--- config.mk ---
export PLATFORM = asap7
export DESIGN_NAME = uart_tx_ctrl_flat
export DESIGN_NICKNAME = d
export VERILOG_FILES = /design/src/rtl/uart_tx_ctrl_if.sv /design/src/rtl/uart_tx_ctrl.sv /design/src/flat_wrapper.sv
export SDC_FILE = /design/constraint.sdc
export NUM_CORES = 1
export LEC_CHECK = 0
export ABC_AREA = 1
export BUFFER_PORTS_ARGS = -buffer_cell BUFx3_ASAP7_75t_R
export CAP_MARGIN = 0
export CORE_MARGIN = 1
export CORE_UTILIZATION = 60
export CORNER = BC
export DETAILED_ROUTE_END_ITERATION = 7
export GPL_TIMING_DRIVEN = 0
export PLACE_DENSITY = 0.87
export SETUP_SLACK_MARGIN = 5.0
export SKIP_LAST_GASP = 1
export SLEW_MARGIN = 15
export SYNTH_ARGS = -nofsm -noshare
export SYNTH_HDL_FRONTEND = slang
export SYNTH_SLANG_ARGS = --single-unit
--- constraint.sdc ---
# times in ps, capacitances in fF
create_clock -name ACLK -period 255 [get_ports ACLK]
set_input_delay 25.5 -clock ACLK [delete_from_list [all_inputs] [get_ports ACLK]]
set_output_delay 25.5 -clock ACLK [all_outputs]
set_load 0.5 [all_outputs]
--- src/rtl/uart_tx_ctrl_if.sv ---
// Register-block side of the UART transmitter: write strobe, frame configuration,
// oversample pulse, serial line and FIFO status.
interface uart_tx_ctrl_if #(
    parameter int DW = 8
);
    logic          tx_sample_pulse;
    logic          data_bits;
    logic          parity_en;
    logic          parity_odd0_even1;
    logic          stop_bits;
    logic          tx_data_reg_wr;
    logic [DW-1:0] tx_data;
    logic          UART_TX;
    logic          tx_busy;
    logic          tx_full;
    logic          tx_empty;
    logic          overflow;

    modport master (
        output tx_sample_pulse, data_bits, parity_en, parity_odd0_even1, stop_bits,
        output tx_data_reg_wr, tx_data,
        input  UART_TX, tx_busy, tx_full, tx_empty, overflow
    );

    modport slave (
        input  tx_sample_pulse, data_bits, parity_en, parity_odd0_even1, stop_bits,
        input  tx_data_reg_wr, tx_data,
        output UART_TX, tx_busy, tx_full, tx_empty, overflow
    );
endinterface

--- src/rtl/uart_tx_ctrl.sv ---
// UART transmit control: TX FIFO plus start/data/parity/stop serialiser, LSB first,
// timed by the shared 16x oversample pulse.
module uart_tx_ctrl #(
    parameter int UART_DATA_WIDTH        = 8,
    parameter int UART_TX_FIFO_DEPTH     = 8,
    parameter int UART_TX_FIFO_PTR_WIDTH = 4
) (
    input  logic                  ACLK,
    input  logic                  ARESET,
    uart_tx_ctrl_if.slave         bus
);
    localparam int DW = UART_DATA_WIDTH;
    localparam int PW = UART_TX_FIFO_PTR_WIDTH;
    localparam int AW = PW - 1;

    typedef enum logic [2:0] {
        ST_IDLE   = 3'd0,
        ST_START  = 3'd1,
        ST_DATA   = 3'd2,
        ST_PARITY = 3'd3,
        ST_STOP   = 3'd4
    } state_e;

    function automatic logic calc_parity(input logic [DW-1:0] d, input logic use_all,
                                         input logic even);
        logic p;
        p = use_all ? (^d) : (^d[DW-2:0]);
        return even ? p : ~p;
    endfunction

    state_e          state_q, state_d;
    logic [DW-1:0]   shift_q, shift_d;
    logic [2:0]      bit_cnt_q, bit_cnt_d;
    logic [3:0]      sample_cnt_q, sample_cnt_d;
    logic            stop_cnt_q, stop_cnt_d;
    logic            data8_q, data8_d;
    logic            par_en_q, par_en_d;
    logic            stop2_q, stop2_d;
    logic            par_bit_q, par_bit_d;
    logic [PW-1:0]   wr_ptr_q, wr_ptr_d;
    logic [PW-1:0]   rd_ptr_q, rd_ptr_d;
    logic            full_q, full_d;
    logic            empty_q, empty_d;
    logic            ovf_q, ovf_d;
    logic            tx_q, tx_d;
    logic            busy_q, busy_d;

    logic [DW-1:0]   fifo_mem_q [UART_TX_FIFO_DEPTH];
    logic [DW-1:0]   head_s;
    logic            wr_accept_s;
    logic            pop_s;
    logic            bit_end_s;
    logic [2:0]      last_bit_s;

    assign head_s     = fifo_mem_q[rd_ptr_q[AW-1:0]];
    assign last_bit_s = data8_q ? 3'd7 : 3'd6;

    // Next-state for FIFO pointers, frame sequencing and the decoded line value.
    always_comb begin
        state_d      = state_q;
        shift_d      = shift_q;
        bit_cnt_d    = bit_cnt_q;
        stop_cnt_d   = stop_cnt_q;
        data8_d      = data8_q;
        par_en_d     = par_en_q;
        stop2_d      = stop2_q;
        par_bit_d    = par_bit_q;
        pop_s        = 1'b0;
        wr_accept_s  = bus.tx_data_reg_wr && !full_q;
        bit_end_s    = bus.tx_sample_pulse && (sample_cnt_q == 4'd15);

        if ((state_q != ST_IDLE) && bus.tx_sample_pulse) begin
            sample_cnt_d = sample_cnt_q + 4'd1;
        end else begin
            sample_cnt_d = sample_cnt_q;
        end

        case (state_q)
            ST_IDLE: begin
                if (!empty_q) begin
                    // Configuration is captured here so mid-frame changes only affect the next frame.
                    pop_s        = 1'b1;
                    shift_d      = head_s;
                    data8_d      = bus.data_bits;
                    par_en_d     = bus.parity_en;
                    stop2_d      = bus.stop_bits;
                    par_bit_d    = calc_parity(head_s, bus.data_bits, bus.parity_odd0_even1);
                    sample_cnt_d = 4'd0;
                    bit_cnt_d    = 3'd0;
                    stop_cnt_d   = 1'b0;
                    state_d      = ST_START;
                end else begin
                    state_d = ST_IDLE;
                end
            end
            ST_START: begin
                if (bit_end_s) begin
                    state_d = ST_DATA;
                end else begin
                    state_d = ST_START;
                end
            end
            ST_DATA: begin
                if (bit_end_s) begin
                    shift_d   = {1'b0, shift_q[DW-1:1]};
                    bit_cnt_d = bit_cnt_q + 3'd1;
                    if (bit_cnt_q == last_bit_s) begin
                        state_d = par_en_q ? ST_PARITY : ST_STOP;
                    end else begin
                        state_d = ST_DATA;
                    end
                end else begin
                    state_d = ST_DATA;
                end
            end
            ST_PARITY: begin
                if (bit_end_s) begin
                    state_d = ST_STOP;
                end else begin
                    state_d = ST_PARITY;
                end
            end
            ST_STOP: begin
                if (bit_end_s && stop2_q && !stop_cnt_q) begin
                    stop_cnt_d = 1'b1;
                end else if (bit_end_s) begin
                    state_d = ST_IDLE;
                end else begin
                    state_d = ST_STOP;
                end
            end
            default: begin
                state_d = ST_IDLE;
            end
        endcase

        if (wr_accept_s) begin
            wr_ptr_d = wr_ptr_q + PW'(1);
        end else begin
            wr_ptr_d = wr_ptr_q;
        end
        if (pop_s) begin
            rd_ptr_d = rd_ptr_q + PW'(1);
        end else begin
            rd_ptr_d = rd_ptr_q;
        end
        full_d  = (wr_ptr_d[AW] != rd_ptr_d[AW]) && (wr_ptr_d[AW-1:0] == rd_ptr_d[AW-1:0]);
        empty_d = (wr_ptr_d == rd_ptr_d);
        ovf_d   = bus.tx_data_reg_wr && full_q;

        case (state_d)
            ST_IDLE:   tx_d = 1'b1;
            ST_START:  tx_d = 1'b0;
            ST_DATA:   tx_d = shift_d[0];
            ST_PARITY: tx_d = par_bit_d;
            ST_STOP:   tx_d = 1'b1;
            default:   tx_d = 1'b1;
        endcase
        busy_d = (state_d != ST_IDLE);
    end

    // State, counters, pointers and registered outputs.
    always_ff @(posedge ACLK or posedge ARESET) begin
        if (ARESET) begin
            state_q      <= ST_IDLE;
            shift_q      <= '0;
            bit_cnt_q    <= 3'd0;
            sample_cnt_q <= 4'd0;
            stop_cnt_q   <= 1'b0;
            data8_q      <= 1'b0;
            par_en_q     <= 1'b0;
            stop2_q      <= 1'b0;
            par_bit_q    <= 1'b0;
            wr_ptr_q     <= '0;
            rd_ptr_q     <= '0;
            full_q       <= 1'b0;
            empty_q      <= 1'b1;
            ovf_q        <= 1'b0;
            tx_q         <= 1'b1;
            busy_q       <= 1'b0;
        end else begin
            state_q      <= state_d;
            shift_q      <= shift_d;
            bit_cnt_q    <= bit_cnt_d;
            sample_cnt_q <= sample_cnt_d;
            stop_cnt_q   <= stop_cnt_d;
            data8_q      <= data8_d;
            par_en_q     <= par_en_d;
            stop2_q      <= stop2_d;
            par_bit_q    <= par_bit_d;
            wr_ptr_q     <= wr_ptr_d;
            rd_ptr_q     <= rd_ptr_d;
            full_q       <= full_d;
            empty_q      <= empty_d;
            ovf_q        <= ovf_d;
            tx_q         <= tx_d;
            busy_q       <= busy_d;
        end
    end

    // FIFO storage; contents are only meaningful between the pointers, so no reset.
    always_ff @(posedge ACLK) begin
        if (wr_accept_s) begin
            fifo_mem_q[wr_ptr_q[AW-1:0]] <= bus.tx_data;
        end
    end

    assign bus.UART_TX  = tx_q;
    assign bus.tx_busy  = busy_q;
    assign bus.tx_full  = full_q;
    assign bus.tx_empty = empty_q;
    assign bus.overflow = ovf_q;
endmodule
--- src/flat_wrapper.sv ---
// flat-port wrapper written by rule: the top's interface ports become plain ports
module uart_tx_ctrl_flat 
#(
    parameter int UART_DATA_WIDTH        = 8,
    parameter int UART_TX_FIFO_DEPTH     = 8,
    parameter int UART_TX_FIFO_PTR_WIDTH = 4
)
  (ACLK, ARESET, bus_tx_sample_pulse, bus_data_bits, bus_parity_en, bus_parity_odd0_even1, bus_stop_bits, bus_tx_data_reg_wr, bus_tx_data, bus_UART_TX, bus_tx_busy, bus_tx_full, bus_tx_empty, bus_overflow);
  uart_tx_ctrl_if bus_i ();
  input  logic ACLK;
  input  logic ARESET;
  input wire logic [$bits(bus_i.tx_sample_pulse)-1:0] bus_tx_sample_pulse;
  input wire logic [$bits(bus_i.data_bits)-1:0] bus_data_bits;
  input wire logic [$bits(bus_i.parity_en)-1:0] bus_parity_en;
  input wire logic [$bits(bus_i.parity_odd0_even1)-1:0] bus_parity_odd0_even1;
  input wire logic [$bits(bus_i.stop_bits)-1:0] bus_stop_bits;
  input wire logic [$bits(bus_i.tx_data_reg_wr)-1:0] bus_tx_data_reg_wr;
  input wire logic [$bits(bus_i.tx_data)-1:0] bus_tx_data;
  output wire logic [$bits(bus_i.UART_TX)-1:0] bus_UART_TX;
  output wire logic [$bits(bus_i.tx_busy)-1:0] bus_tx_busy;
  output wire logic [$bits(bus_i.tx_full)-1:0] bus_tx_full;
  output wire logic [$bits(bus_i.tx_empty)-1:0] bus_tx_empty;
  output wire logic [$bits(bus_i.overflow)-1:0] bus_overflow;
  assign bus_i.tx_sample_pulse = bus_tx_sample_pulse;
  assign bus_i.data_bits = bus_data_bits;
  assign bus_i.parity_en = bus_parity_en;
  assign bus_i.parity_odd0_even1 = bus_parity_odd0_even1;
  assign bus_i.stop_bits = bus_stop_bits;
  assign bus_i.tx_data_reg_wr = bus_tx_data_reg_wr;
  assign bus_i.tx_data = bus_tx_data;
  assign bus_UART_TX = bus_i.UART_TX;
  assign bus_tx_busy = bus_i.tx_busy;
  assign bus_tx_full = bus_i.tx_full;
  assign bus_tx_empty = bus_i.tx_empty;
  assign bus_overflow = bus_i.overflow;
  uart_tx_ctrl #(.UART_DATA_WIDTH(UART_DATA_WIDTH), .UART_TX_FIFO_DEPTH(UART_TX_FIFO_DEPTH), .UART_TX_FIFO_PTR_WIDTH(UART_TX_FIFO_PTR_WIDTH)) u_core (.ACLK(ACLK), .ARESET(ARESET), .bus(bus_i));
endmodule
==> summary.md, run 1 <==
| Metric | Value |
|---|---|
| Period utilisation layout | 96.7% |
| Die area | 179 um2 |
| Chip height | 13.4 um |
| Post-synthesis xor/xnor area fraction | 3.79% |
| Synth-to-Final Area Change | 14.4% |
| TritonCTS clock tree | built |
| CP max-delay cell | DFFASRHQNx1 |
| Post-synth ARST share | 36.0% |
| WS Path Type | register to register |
| Crit Reg-Reg Startpoint | u_core.rd_ptr_q[0]$_DFF_PP0_ |
| CP startpoint | u_core.rd_ptr_q[0]$_DFF_PP0_ |
| RSZ-0062 raised after global routing | true |
| Worst path bufs/invs | 3 |
| Synth Instances | 589 |
| I/O Buffers | 20 |
| Vias in the first global route | 4914 |
| Setup crit end kind | register |
| DR iter-0 viols | 39 |
| First-pass iteration count of the detailed router | 4 |
| Synth Cell Area | 77.7 um2 |
| Combinational power share | 56.6% |
| # nets final | 702 |
| Routability cong. | 0.593 |
| Synth top area cells | DFFHQNx1, DFFASRHQNx1, NOR2x1 |
| #FFs+latches synth | 100 |
| Top-count cell post-synth | NOR2x1 |
| Cell leakage power | 48.9 nW |
| Routed wire length | 1.44 mm |
| Post-route minimum period | 247 ps |
| GRT Residual Overflow | 0 |
| Critical Path Source Type | register |
| Ratio of cells with drive above 1 in the final layout | 20.8% |
| PnR Total Power | 3.96 mW |
| Compound-Gate Fraction of Synth Area | 22.5% |
| Post-synth top cells | NOR2x1, AO21x1, DFFHQNx1, INVx1, OAI21x1 |
| Worst-path clk slew | 24 ps |
| Endpoints failing hold | 0 |
| IR drop worst, VDD | 13100 uV |
| First-pass GRT wire length | 2.34 mm |
| H-tree levels | 3 |
| Fin Hold WS | 2.39 ps |
| M2 usage | 23.5% |
| Area after DPL | 83.4 um2 |
| Dpl cells | 726 |
| Worst rel slew slack | 30.1% |
| Avg Inst Size Synth | 0.132 um2 |
| Maximum fanout along the worst path | 10 |
| Global Route Usage Sum | 10.3% |
| Routed vias/inst | 6.70 |
| Sequential share of power | 33.0% |
| Layout Skew | 3.72 ps |
| Synth warn | 1 |
| Root Buffer | BUFx4 |
| Main combinational cell family by area after synthesis | simple AND/OR/NAND/NOR gates |
| HP Class | input pin to register |
| Drt drc | 0 |
| Area leader, netlist | DFFHQNx1 |
| Final ANT Viol Nets | 0 |
| Reported net switching power | 1.66 mW |
| # diodes | 0 |
| Max Cap Viol | 0 |
| Final instance area | 88.9 um2 |
| Via count | 5179 |
| Cell Pwr Density | 44500 nW/um2 |
| Largest net degree at the start of global routing | 37 |
| Count of pins over their slew limit | 0 |
| Hold Crit Start | bus_tx_data[1] |
| Clock Latency Late Sink | 51 ps |
| Post-synth cell types | 41 |
| Clock Path Buffers | 2 |
| Fmax | 4060 MHz |
| Crit-path most repeated cell | OAI21x1 |
| Detailed placer's ending HPWL | 1.05 mm |
| Total CTS buffers | 9 |
| Chip width | 13.4 um |
| Top-area cell type share of the netlist area | 24.0% |
| Most common flop cell mapped by yosys | DFFHQNx1 |
| Switching Fraction | 41.9% |
| Final setup vio count | 0 |
| Initial core utilization | 61.9% |
| Core Rows | 41 |
| GR Layer Usage M3 | 21.7% |
| Slew @ Worst Pin | 224 ps |
| Clk pwr share | 10.5% |
| Sequential cell area fraction in the yosys report | 41.6% |
| Critical path's largest stage delay | 45 ps |
| WL per Instance | 1.87 um |
| Adder-cell share of the synthesized area | 0% |
| # IOs | 21 |
| Worst EP required | 294 ps |
| Arrival @ worst endpoint | 285 ps |
| Crit-path cells | BUFx6f, INVx6, BUFx12f, AND2x4, NOR2x1, OAI21x1, NAND2x1, XOR2x1, XNOR2x1, OAI21x1, NAND2x1, AOI21x1, OAI21x1 |
| Setup total negative slack | 0 ps |
| GR peak layer | M2 |
| Status | completed |
| Simple-gate share of the synthesized area | 23.9% |
| Top delay family on crit path | simple AND/OR/NAND/NOR gates |
| Number of cells in the finished layout apart from fillers | 773 |
| GRT M4 Usage | 1.81% |
| Clock Sinks | 100 |
| Core Region | 126 um2 |
| Int Power | 2.30 mW |
final timing paths:
path                                                      to  slack [ps]  cells past startpoint
setup / recovery                u_core.bus.UART_TX$_DFF_PP1_           8                     13
hold / removal             u_core.fifo_mem_q[1][1]$_DFFE_PP_           2                      3
setup reg to reg                u_core.bus.UART_TX$_DFF_PP1_           8                     13
hold reg to reg                u_core.shift_q[7]$_DFFE_PP0P_          40                      1
max in group asynchronous       u_core.bus.UART_TX$_DFF_PP1_         154                      2
min in group asynchronous   u_core.sample_cnt_q[3]$_DFF_PP0_          30                      2
cell type report:
class	count	area, um2
flip-flops and latches	100	32.3
inverters	69	3.19
clock buffers	11	1.59
tie cells	36	1.57
multi-input cells	389	39.4
fillers	629	36.6
clock inverters	5	0.802
repair buffers	51	4.36
plain buffers	30	3.37
well taps	82	2.39
logic make-up (layout without fill, tap and decap cells):
group / Yosys count / after routing
DFF: 100 / 100
other: 1 / 36
and+or+nand+nor: 202 / 202
buffers and inverters: 99 / 166
AOI/OAI and AO/OA: 169 / 169
xor gates and xnor gates: 18 / 18
stage by stage:
| step | util, % | setup slack (ps) |
|---|---|---|
| 3_3_place_gp | 66.4 | 10.7 |
| 3_5_place_dp | 66.4 | 9.11 |
| 2_1_floorplan | - | 27.8 |
| 4_1_cts | 69.3 | 5.52 |
| 6_report | 70.8 | 8.47 |
| 5_1_grt | 70.8 | -0.0446 |
routing by layer:
layer  routed length (um)  vias up  part of all wire, %
M1                      -     2046                    -
M2                    530     2826                   37
M3                    768      274                   53
M4                    112       33                  7.8
M5                     32        0                  2.2
M6                      0        0                    0
M7                      0        -                    0
cell usage in the layout, fill, tap and decap left out, drive strengths merged:
master,instances
OAI21,42
AND3,20
OR5,1
DFFASRHQN,36
AO22,1
NAND3,5
OR4,1
TIEHI,36
AO32,4
BUF,92
XNOR2,5
CKINVDC,1
INV,73
AOI22,2
OR3,2
NAND2,28
XOR2,13
AO21,81
AOI21,29
NOR2,128
NOR3,3
OA21,5
AO221,3
AND2,10
OR2,3
DFFHQN,64
AND4,1
OAI22,2
tightest hold or removal path, stage by stage:
cell and delay [ps]:
BUFx2 10, BUFx3 15, AO21x1 16
power by group through the flow:
stage          clock network (mW)  logic, mW  registers, mW
4_1_cts                     0.414       2.11           1.30
3_5_place_dp                    0       2.09           1.32
2_1_floorplan                   0       1.90           1.30
6_report                    0.414       2.24           1.31
5_1_grt                     0.433       2.33           1.32
3_3_place_gp                    0       2.06           1.32
what timing repair did:
action                                 CTS  global route
pin swaps                                0            14
setup buffers                            1            14
setup endpoints to repair                1             4
gates resized for setup                  0            15
gates cloned                             0             1
endpoints found under the hold margin   70             0
hold buffers                            15             0
state kept, by name, indices dropped and copies added, names as in the netlist, 3 cells and up:
signal,flops
u_core.bit_cnt_q,3
u_core.fifo_mem_q,64
u_core.rd_ptr_q,4
u_core.sample_cnt_q,4
u_core.shift_q,8
u_core.state_q,3
u_core.wr_ptr_q,4
Power figures use the tool's default switching activity.
==> inputs of run 2 (changes only) <==
Settings changed: CORE_UTILIZATION 60 to 56, HOLD_SLACK_MARGIN from default to 5.0, PLACE_DENSITY 0.87 to 0.85.
Clock period 255 ps to 210 ps, I/O delays scaled along.
==> run 2 against run 1 <==
The run now ends with setup timing unresolved. Final cell count increased by 3.9%. Worst hold slack better by 3.8 ps. Register-to-register slack got worse by 47 ps. Wire length grew 4.2%. Critical path type unchanged.
==> summary.md, run 2 (synthesis results as in run 1) <==
| Metric | Value |
|---|---|
| Crit-path most repeated cell | OAI21x1 |
| CP max-delay cell | DFFASRHQNx1 |
| # diodes | 0 (unchanged) |
| Final setup vio count | 4 (+4) |
| Area after DPL | 83.9 um2 (+0.63%) |
| Drt drc | 0 (unchanged) |
| Via count | 5339 (+3.1%) |
| Worst EP required | 246 ps (-47 ps) |
| Critical Path Source Type | register |
| Maximum fanout along the worst path | 10 (unchanged) |
| Core Region | 136 um2 (+8.4%) |
| Fillers | 677 (+7.6%) |
| Detailed placer's ending HPWL | 1.07 mm (+1.7%) |
| Initial core utilization | 57.1% (-4.8 points) |
| Critical path's largest stage delay | 45 ps (about the same) |
| M2 usage | 22.5% (-1.1 points) |
| Most common cell after layout, fill and taps aside | NOR2x1 |
| Area of the multi-input gates | 39.8 um2 (+1.3%) |
| Final WS setup | -38.9 ps (-47.4 ps) |
| Worst rel slew slack | 28.9% (-1.1 points) |
| Routability cong. | 0.561 (-5.5%) |
| Sequential share of power | 31.8% (-1.2 points) |
| PnR Total Power | 4.98 mW (+26%) |
| # nets final | 729 (+3.8%) |
| # IOs | 21 (unchanged) |
| Top delay family on crit path | simple AND/OR/NAND/NOR gates |
| Cell leakage power | 52.1 nW (+6.7%) |
| Fin Hold WS | 6.15 ps (+3.76 ps) |
| Clk pwr share | 10.8% (+0.3 points) |
| Combinational power share | 57.3% (+0.7 points) |
| TritonCTS clock tree | built |
| Die area | 190 um2 (+6.1%) |
| Worst path bufs/invs | 2 (-1) |
| Chip height | 13.8 um (+3.0%) |
| Post-route minimum period | 249 ps (+2.40 ps) |
| WS Path Type | register to register |
| Period utilisation layout | 119% (+22 points) |
| Count of pins over their slew limit | 0 (unchanged) |
| Synth-to-Final Area Change | 19.2% |
| GRT Residual Overflow | 0 (unchanged) |
| Clock Path Buffers | 2 (unchanged) |
| Switching Fraction | 41.0% (-0.97 points) |
| Int Power | 2.94 mW (+28%) |
| Final ANT Viol Nets | 0 (unchanged) |
| Global Route Usage Sum | 10.0% (-0.28 points) |
| HP Class | input pin to register |
| WL per Instance | 1.87 um (+0.33%) |
| GR peak layer | M2 |
| Failing checks | setup timing |
| FF+latch area | 32.3 um2 (unchanged) |
| Arrival @ worst endpoint | 285 ps (about the same) |
| GRT M4 Usage | 2.49% (+0.68 points) |
| Vias in the first global route | 5057 (+2.9%) |
| Status | complete, but fails checks |
| Reported net switching power | 2.04 mW (+23%) |
| Core Rows | 43 (+4.9%) |
| Commonest cells after routing, fill and taps aside | NOR2x1, AO21x1, DFFHQNx1 |
| Max Cap Viol | 0 (unchanged) |
| Setup crit end kind | register |
| H-tree levels | 3 (unchanged) |
| Slew @ Worst Pin | 227 ps (+3.62 ps) |
| Root Buffer | BUFx4 |
| Total CTS buffers | 9 (unchanged) |
| Routed vias/inst | 6.65 (-0.76%) |
| Worst-path clk slew | 23 ps (about the same) |
| Max FFs per register | 64 (unchanged) |
| Largest net degree at the start of global routing | 37 (unchanged) |
| Routed wire length | 1.51 mm (+4.2%) |
| Endpoints failing hold | 0 (unchanged) |
| Clock Latency Late Sink | 52 ps (about the same) |
| Clock Sinks | 100 (unchanged) |
| Crit-path cells | BUFx6f, BUFx3, NOR2x1, OAI21x1, NAND3x1, AOI21x1, NOR3x1, OAI21x1, NAND3x1, NAND2x1, AOI21x1, OAI21x1 |
| Cell Pwr Density | 53800 nW/um2 (+21%) |
| Layout Skew | 5.50 ps (+1.78 ps) |
| RSZ-0062 raised after global routing | true |
| IR drop worst, VDD | 17700 uV (+35%) |
| Fmax | 4020 MHz (-0.96%) |
| I/O Buffers | 20 (unchanged) |
| DR iter-0 viols | 89 (+130%) |
| First-pass GRT wire length | 2.47 mm (+5.4%) |
| Final instance area | 92.6 um2 (+4.2%) |
| GR Layer Usage M3 | 21.7% (about the same) |
| Ratio of cells with drive above 1 in the final layout | 24.4% (+3.6 points) |
| Chip width | 13.8 um (+3.0%) |
| First-pass iteration count of the detailed router | 4 (unchanged) |
| Setup total negative slack | -94.8 ps (-94.8 ps) |
run 2: area by class of cell:
| cell class | count | area share, % |
|---|---|---|
| multi-input combinational | 390 | 43.0 |
| sequential | 100 | 34.9 |
| timing repair buffer | 77 | 7.35 |
| buffer | 30 | 3.86 |
| inverter | 69 | 3.49 |
| tap | 86 | 2.71 |
| clock buffer | 12 | 2.19 |
| tie | 36 | 1.70 |
| clock inverter | 3 | 0.818 |
run 2: through the flow:
stage | utilization [%] | setup slack, ps | std cells
after global placement | 61.7 | -34.1 | 730
after CTS | 67.4 | -35.0 | 794
after global routing | 68.1 | -46.9 | 803
after floorplan | - | -15.7 | 624
final | 68.1 | -38.9 | 803
after detailed placement | 61.7 | -35.0 | 730
run 2: path summary, 6_finish.rpt:
kind,startpoint,to,slack (ps),cells after the start
min in group asynchronous,ARESET,u_core.sample_cnt_q[1]$_DFF_PP0_,24,2
setup / recovery,u_core.rd_ptr_q[0]$_DFF_PP0_,u_core.bus.UART_TX$_DFF_PP1_,-39,12
setup reg to reg,u_core.rd_ptr_q[0]$_DFF_PP0_,u_core.bus.UART_TX$_DFF_PP1_,-39,12
hold reg to reg,u_core.shift_q[7]$_DFFE_PP0P_,u_core.shift_q[7]$_DFFE_PP0P_,38,1
hold / removal,bus_data_bits,u_core.data8_q$_DFFE_PP0P_,6,4
max in group asynchronous,ARESET,u_core.bus.UART_TX$_DFF_PP1_,107,2
run 2: power by group through the flow:
stage	Sequential (mW)	Combinational [mW]	Clock, mW
2_1_floorplan	1.58	2.32	0
3_3_place_gp	1.61	2.51	0
3_5_place_dp	1.61	2.56	0
4_1_cts	1.58	2.81	0.541
5_1_grt	1.61	2.97	0.558
6_report	1.59	2.86	0.539
run 2: worst reg2reg max path, stage delays in order, from the launching register on:
cell         delay [ps]
DFFASRHQNx1          45
BUFx6f               18
BUFx3                29
NOR2x1               19
OAI21x1              18
NAND3x1              13
AOI21x1              16
NOR3x1               20
OAI21x1              14
NAND3x1              10
NAND2x1              12
AOI21x1              12
OAI21x1              11
run 2: what timing repair did:
item                                    CTS  global route
endpoints found under the hold margin    70             0
setup buffers                            17             9
pin swaps                                12             6
resized for setup                        24             5
endpoints found under the setup margin    8            14
hold buffers                             27             0
gates cloned                              5             0
run 2: routing by layer:
layer	routed length, um	vias to the layer above
M3	803	263
M7	0	-
M2	564	2954
M1	-	2101
M6	0	0
M4	116	21
M5	20	0
==> inputs of run 3 (changes only) <==
Settings changed: ABC_CLOCK_PERIOD_IN_PS from default to 210, PLACE_DENSITY 0.85 to default, PLACE_DENSITY_LB_ADDON from default to 0.2.
==> run 3 against run 2 <==
Critical endpoint unchanged. First-iteration DRC count down 27%. Sequential power about the same. Critical path type unchanged. Total power down 2.1%. Combinational power about the same. Sequential cell count unchanged. The flow still finishes with violations (setup timing). Via count up 0.17%. Sequential share of layout area up 0.22 points. Clock power down 15%. Worst setup slack better by 4.6 ps.
==> summary.md, run 3 (synthesis results as in run 1) <==
| Metric | Value |
|---|---|
| Clock Path Buffers | 2 (unchanged) |
| Drt drc | 0 (unchanged) |
| Final ANT Viol Nets | 0 (unchanged) |
| DR iter-0 viols | 65 (-27%) |
| Chip height | 13.8 um (unchanged) |
| Setup total negative slack | -115 ps (-20.0 ps) |
| # nets final | 732 (+0.41%) |
| Max layer used | M6 |
| Period utilisation layout | 116% (-2.2 points) |
| FF+latch area | 32.3 um2 (unchanged) |
| Chip width | 13.8 um (unchanged) |
| Total CTS buffers | 9 (unchanged) |
| WL per Instance | 1.81 um (-3.7%) |
| Core Rows | 43 (unchanged) |
| Area of the multi-input gates | 39.6 um2 (-0.51%) |
| I/O Buffers | 20 (unchanged) |
| Maximum fanout along the worst path | 6 (-4) |
| Die area | 190 um2 (unchanged) |
| Routed wire length | 1.46 mm (-3.2%) |
| # IOs | 21 (unchanged) |
| Final setup vio count | 5 (+1) |
| RR Endpoint | u_core.bus.UART_TX$_DFF_PP1_ |
| Final WS setup | -34.4 ps (+4.57 ps) |
| Largest net degree at the start of global routing | 37 (unchanged) |
| HP Class | input pin to register |
| Synth-to-Final Area Change | 18.5% |
| Slew @ Worst Pin | 231 ps (+3.32 ps) |
| Endpoints failing hold | 0 (unchanged) |
| Hold Path Sink | u_core.data8_q$_DFFE_PP0P_ |
| Critical Path Source Type | register |
| Routability cong. | 0.558 (-0.52%) |
| WS Path Type | register to register |
| Max FFs per register | 64 (unchanged) |
| Global Route Usage Sum | 9.54% (-0.48 points) |
| Setup crit end kind | register |
| Hold Crit Start | bus_data_bits |
| Cell Pwr Density | 53000 nW/um2 (-1.5%) |
| Fillers | 742 (+9.6%) |
| Max Cap Viol | 0 (unchanged) |
| Routed vias/inst | 6.63 (-0.33%) |
| Clock Latency Late Sink | 50 ps (-3 ps) |
| Fmax | 4090 MHz (+1.9%) |
| First-pass GRT wire length | 2.33 mm (-5.6%) |
| Vias in the first global route | 4853 (-4.0%) |
| Worst-path clk slew | 23 ps (about the same) |
| R2r worst-path depth | 13 (+1) |
| Routed length on M3 | 755 um (-6.0%) |
| H-tree levels | 3 (unchanged) |
| Cells on Worst Hold Path | 4 (unchanged) |
| First-pass iteration count of the detailed router | 4 (unchanged) |
| Root Buffer | BUFx4 |
| R2R Setup Slk | -34 ps (+5 ps) |
| # diodes | 0 (unchanged) |
| M4 wire len | 87 um (-25%) |
| Count of pins over their slew limit | 0 (unchanged) |
| WL M2 | 581 um (+3.0%) |
| Commonest cells after routing, fill and taps aside | NOR2x1, AO21x1, DFFHQNx1 |
| Worst rel slew slack | 27.9% (-1.0 points) |
| Failing checks | setup timing |
| Ratio of cells with drive above 1 in the final layout | 25.1% (+0.70 points) |
| IR drop worst, VDD | 15700 uV (-11%) |
| Initial core utilization | 57.1% (unchanged) |
| Layout Skew | 3.48 ps (-2.02 ps) |
| Detailed placer's ending HPWL | 1.05 mm (-1.9%) |
| Clock Sinks | 100 (unchanged) |
| GRT Residual Overflow | 0 (unchanged) |
| RSZ-0062 raised after global routing | true |
| Post-route minimum period | 244 ps (-4.57 ps) |
| Via count | 5348 (+0.17%) |
| Arrival @ worst endpoint | 282 ps (-3 ps) |
| Crit Reg-Reg Startpoint | u_core.rd_ptr_q[1]$_DFF_PP0_ |
| Most common cell after layout, fill and taps aside | NOR2x1 |
| Status | complete, but fails checks |
| Place WS | -37.1 ps (-2.18 ps) |
| Worst EP required | 247 ps (about the same) |
| Cell leakage power | 52.1 nW (about the same) |
| Core Region | 136 um2 (unchanged) |
| TritonCTS clock tree | built |
[run 3: layout make-up]
class | instances | share of cell area, %
Inverter | 69 | 3.61
Timing Repair Buffer | 82 | 7.90
Tap cell | 86 | 2.72
Sequential cell | 100 | 35.1
Tie cell | 36 | 1.71
Buffer | 29 | 3.77
Clock buffer | 14 | 1.93
Clock inverter | 2 | 0.190
Multi-Input combinational cell | 389 | 43.1
[run 3: what timing repair did]
action | CTS | global route
setup buffers | 12 | 20
pin swaps | 14 | 9
endpoints found under the setup margin | 15 | 15
hold buffers | 27 | 0
endpoints found under the hold margin | 70 | 0
resized for setup | 15 | 16
gates cloned | 2 | 1
[run 3: power by group]
group          switching, mW  internal (mW)  total, mW
clock network          0.243          0.213      0.456
registers              0.278           1.29       1.57
logic                   1.47           1.37       2.85
total                   2.00           2.88       4.88
[run 3: critical path, stage by stage, from the launching register on]
cell         delay, ps
DFFASRHQNx1         44
BUFx6f              18
INVx5                9
BUFx12f             14
AO21x1              17
NOR2x1              11
OAI21x1             11
NAND2x2             13
XOR2x1              23
XNOR2x1             21
OAI21x1             11
NAND2x1             13
AOI21x1             12
OAI21x1             10
[run 3: metal layers]
layer	up-vias	track usage, %
M5	3	2.59
M4	24	1.74
M7	-	0
M6	0	0
M1	2105	-
M2	2980	21.2
M3	236	20.6
[run 3: how the worst max path moves through the flow]
stage / start / end / slack (ps) / cells after the start
2_1_floorplan: u_core.rd_ptr_q[0]$_DFF_PP0_ / u_core.bus.UART_TX$_DFF_PP1_ / -16 / 13
3_3_place_gp: u_core.rd_ptr_q[1]$_DFF_PP0_ / u_core.bus.UART_TX$_DFF_PP1_ / -36 / 12
3_5_place_dp: u_core.rd_ptr_q[1]$_DFF_PP0_ / u_core.bus.UART_TX$_DFF_PP1_ / -37 / 12
4_1_cts: u_core.rd_ptr_q[1]$_DFF_PP0_ / u_core.bus.UART_TX$_DFF_PP1_ / -33 / 13
5_1_grt: u_core.rd_ptr_q[0]$_DFF_PP0_ / u_core.bus.UART_TX$_DFF_PP1_ / -45 / 14
6_report: u_core.rd_ptr_q[1]$_DFF_PP0_ / u_core.bus.UART_TX$_DFF_PP1_ / -34 / 13
[run 3: through the flow]
stage               power, mW  hold slack (ps)  util [%]  cell area, um2  instances
floorplan                3.91             22.5         -            79.7        624
global placement         4.13             35.1      61.7            83.9        730
detailed placement       4.17             35.4      61.7            83.9        730
CTS                      4.75             5.01      66.0            89.9        787
global route             5.04             5.53      67.7            92.1        807
finish                   4.88             5.49      67.7            92.1        807
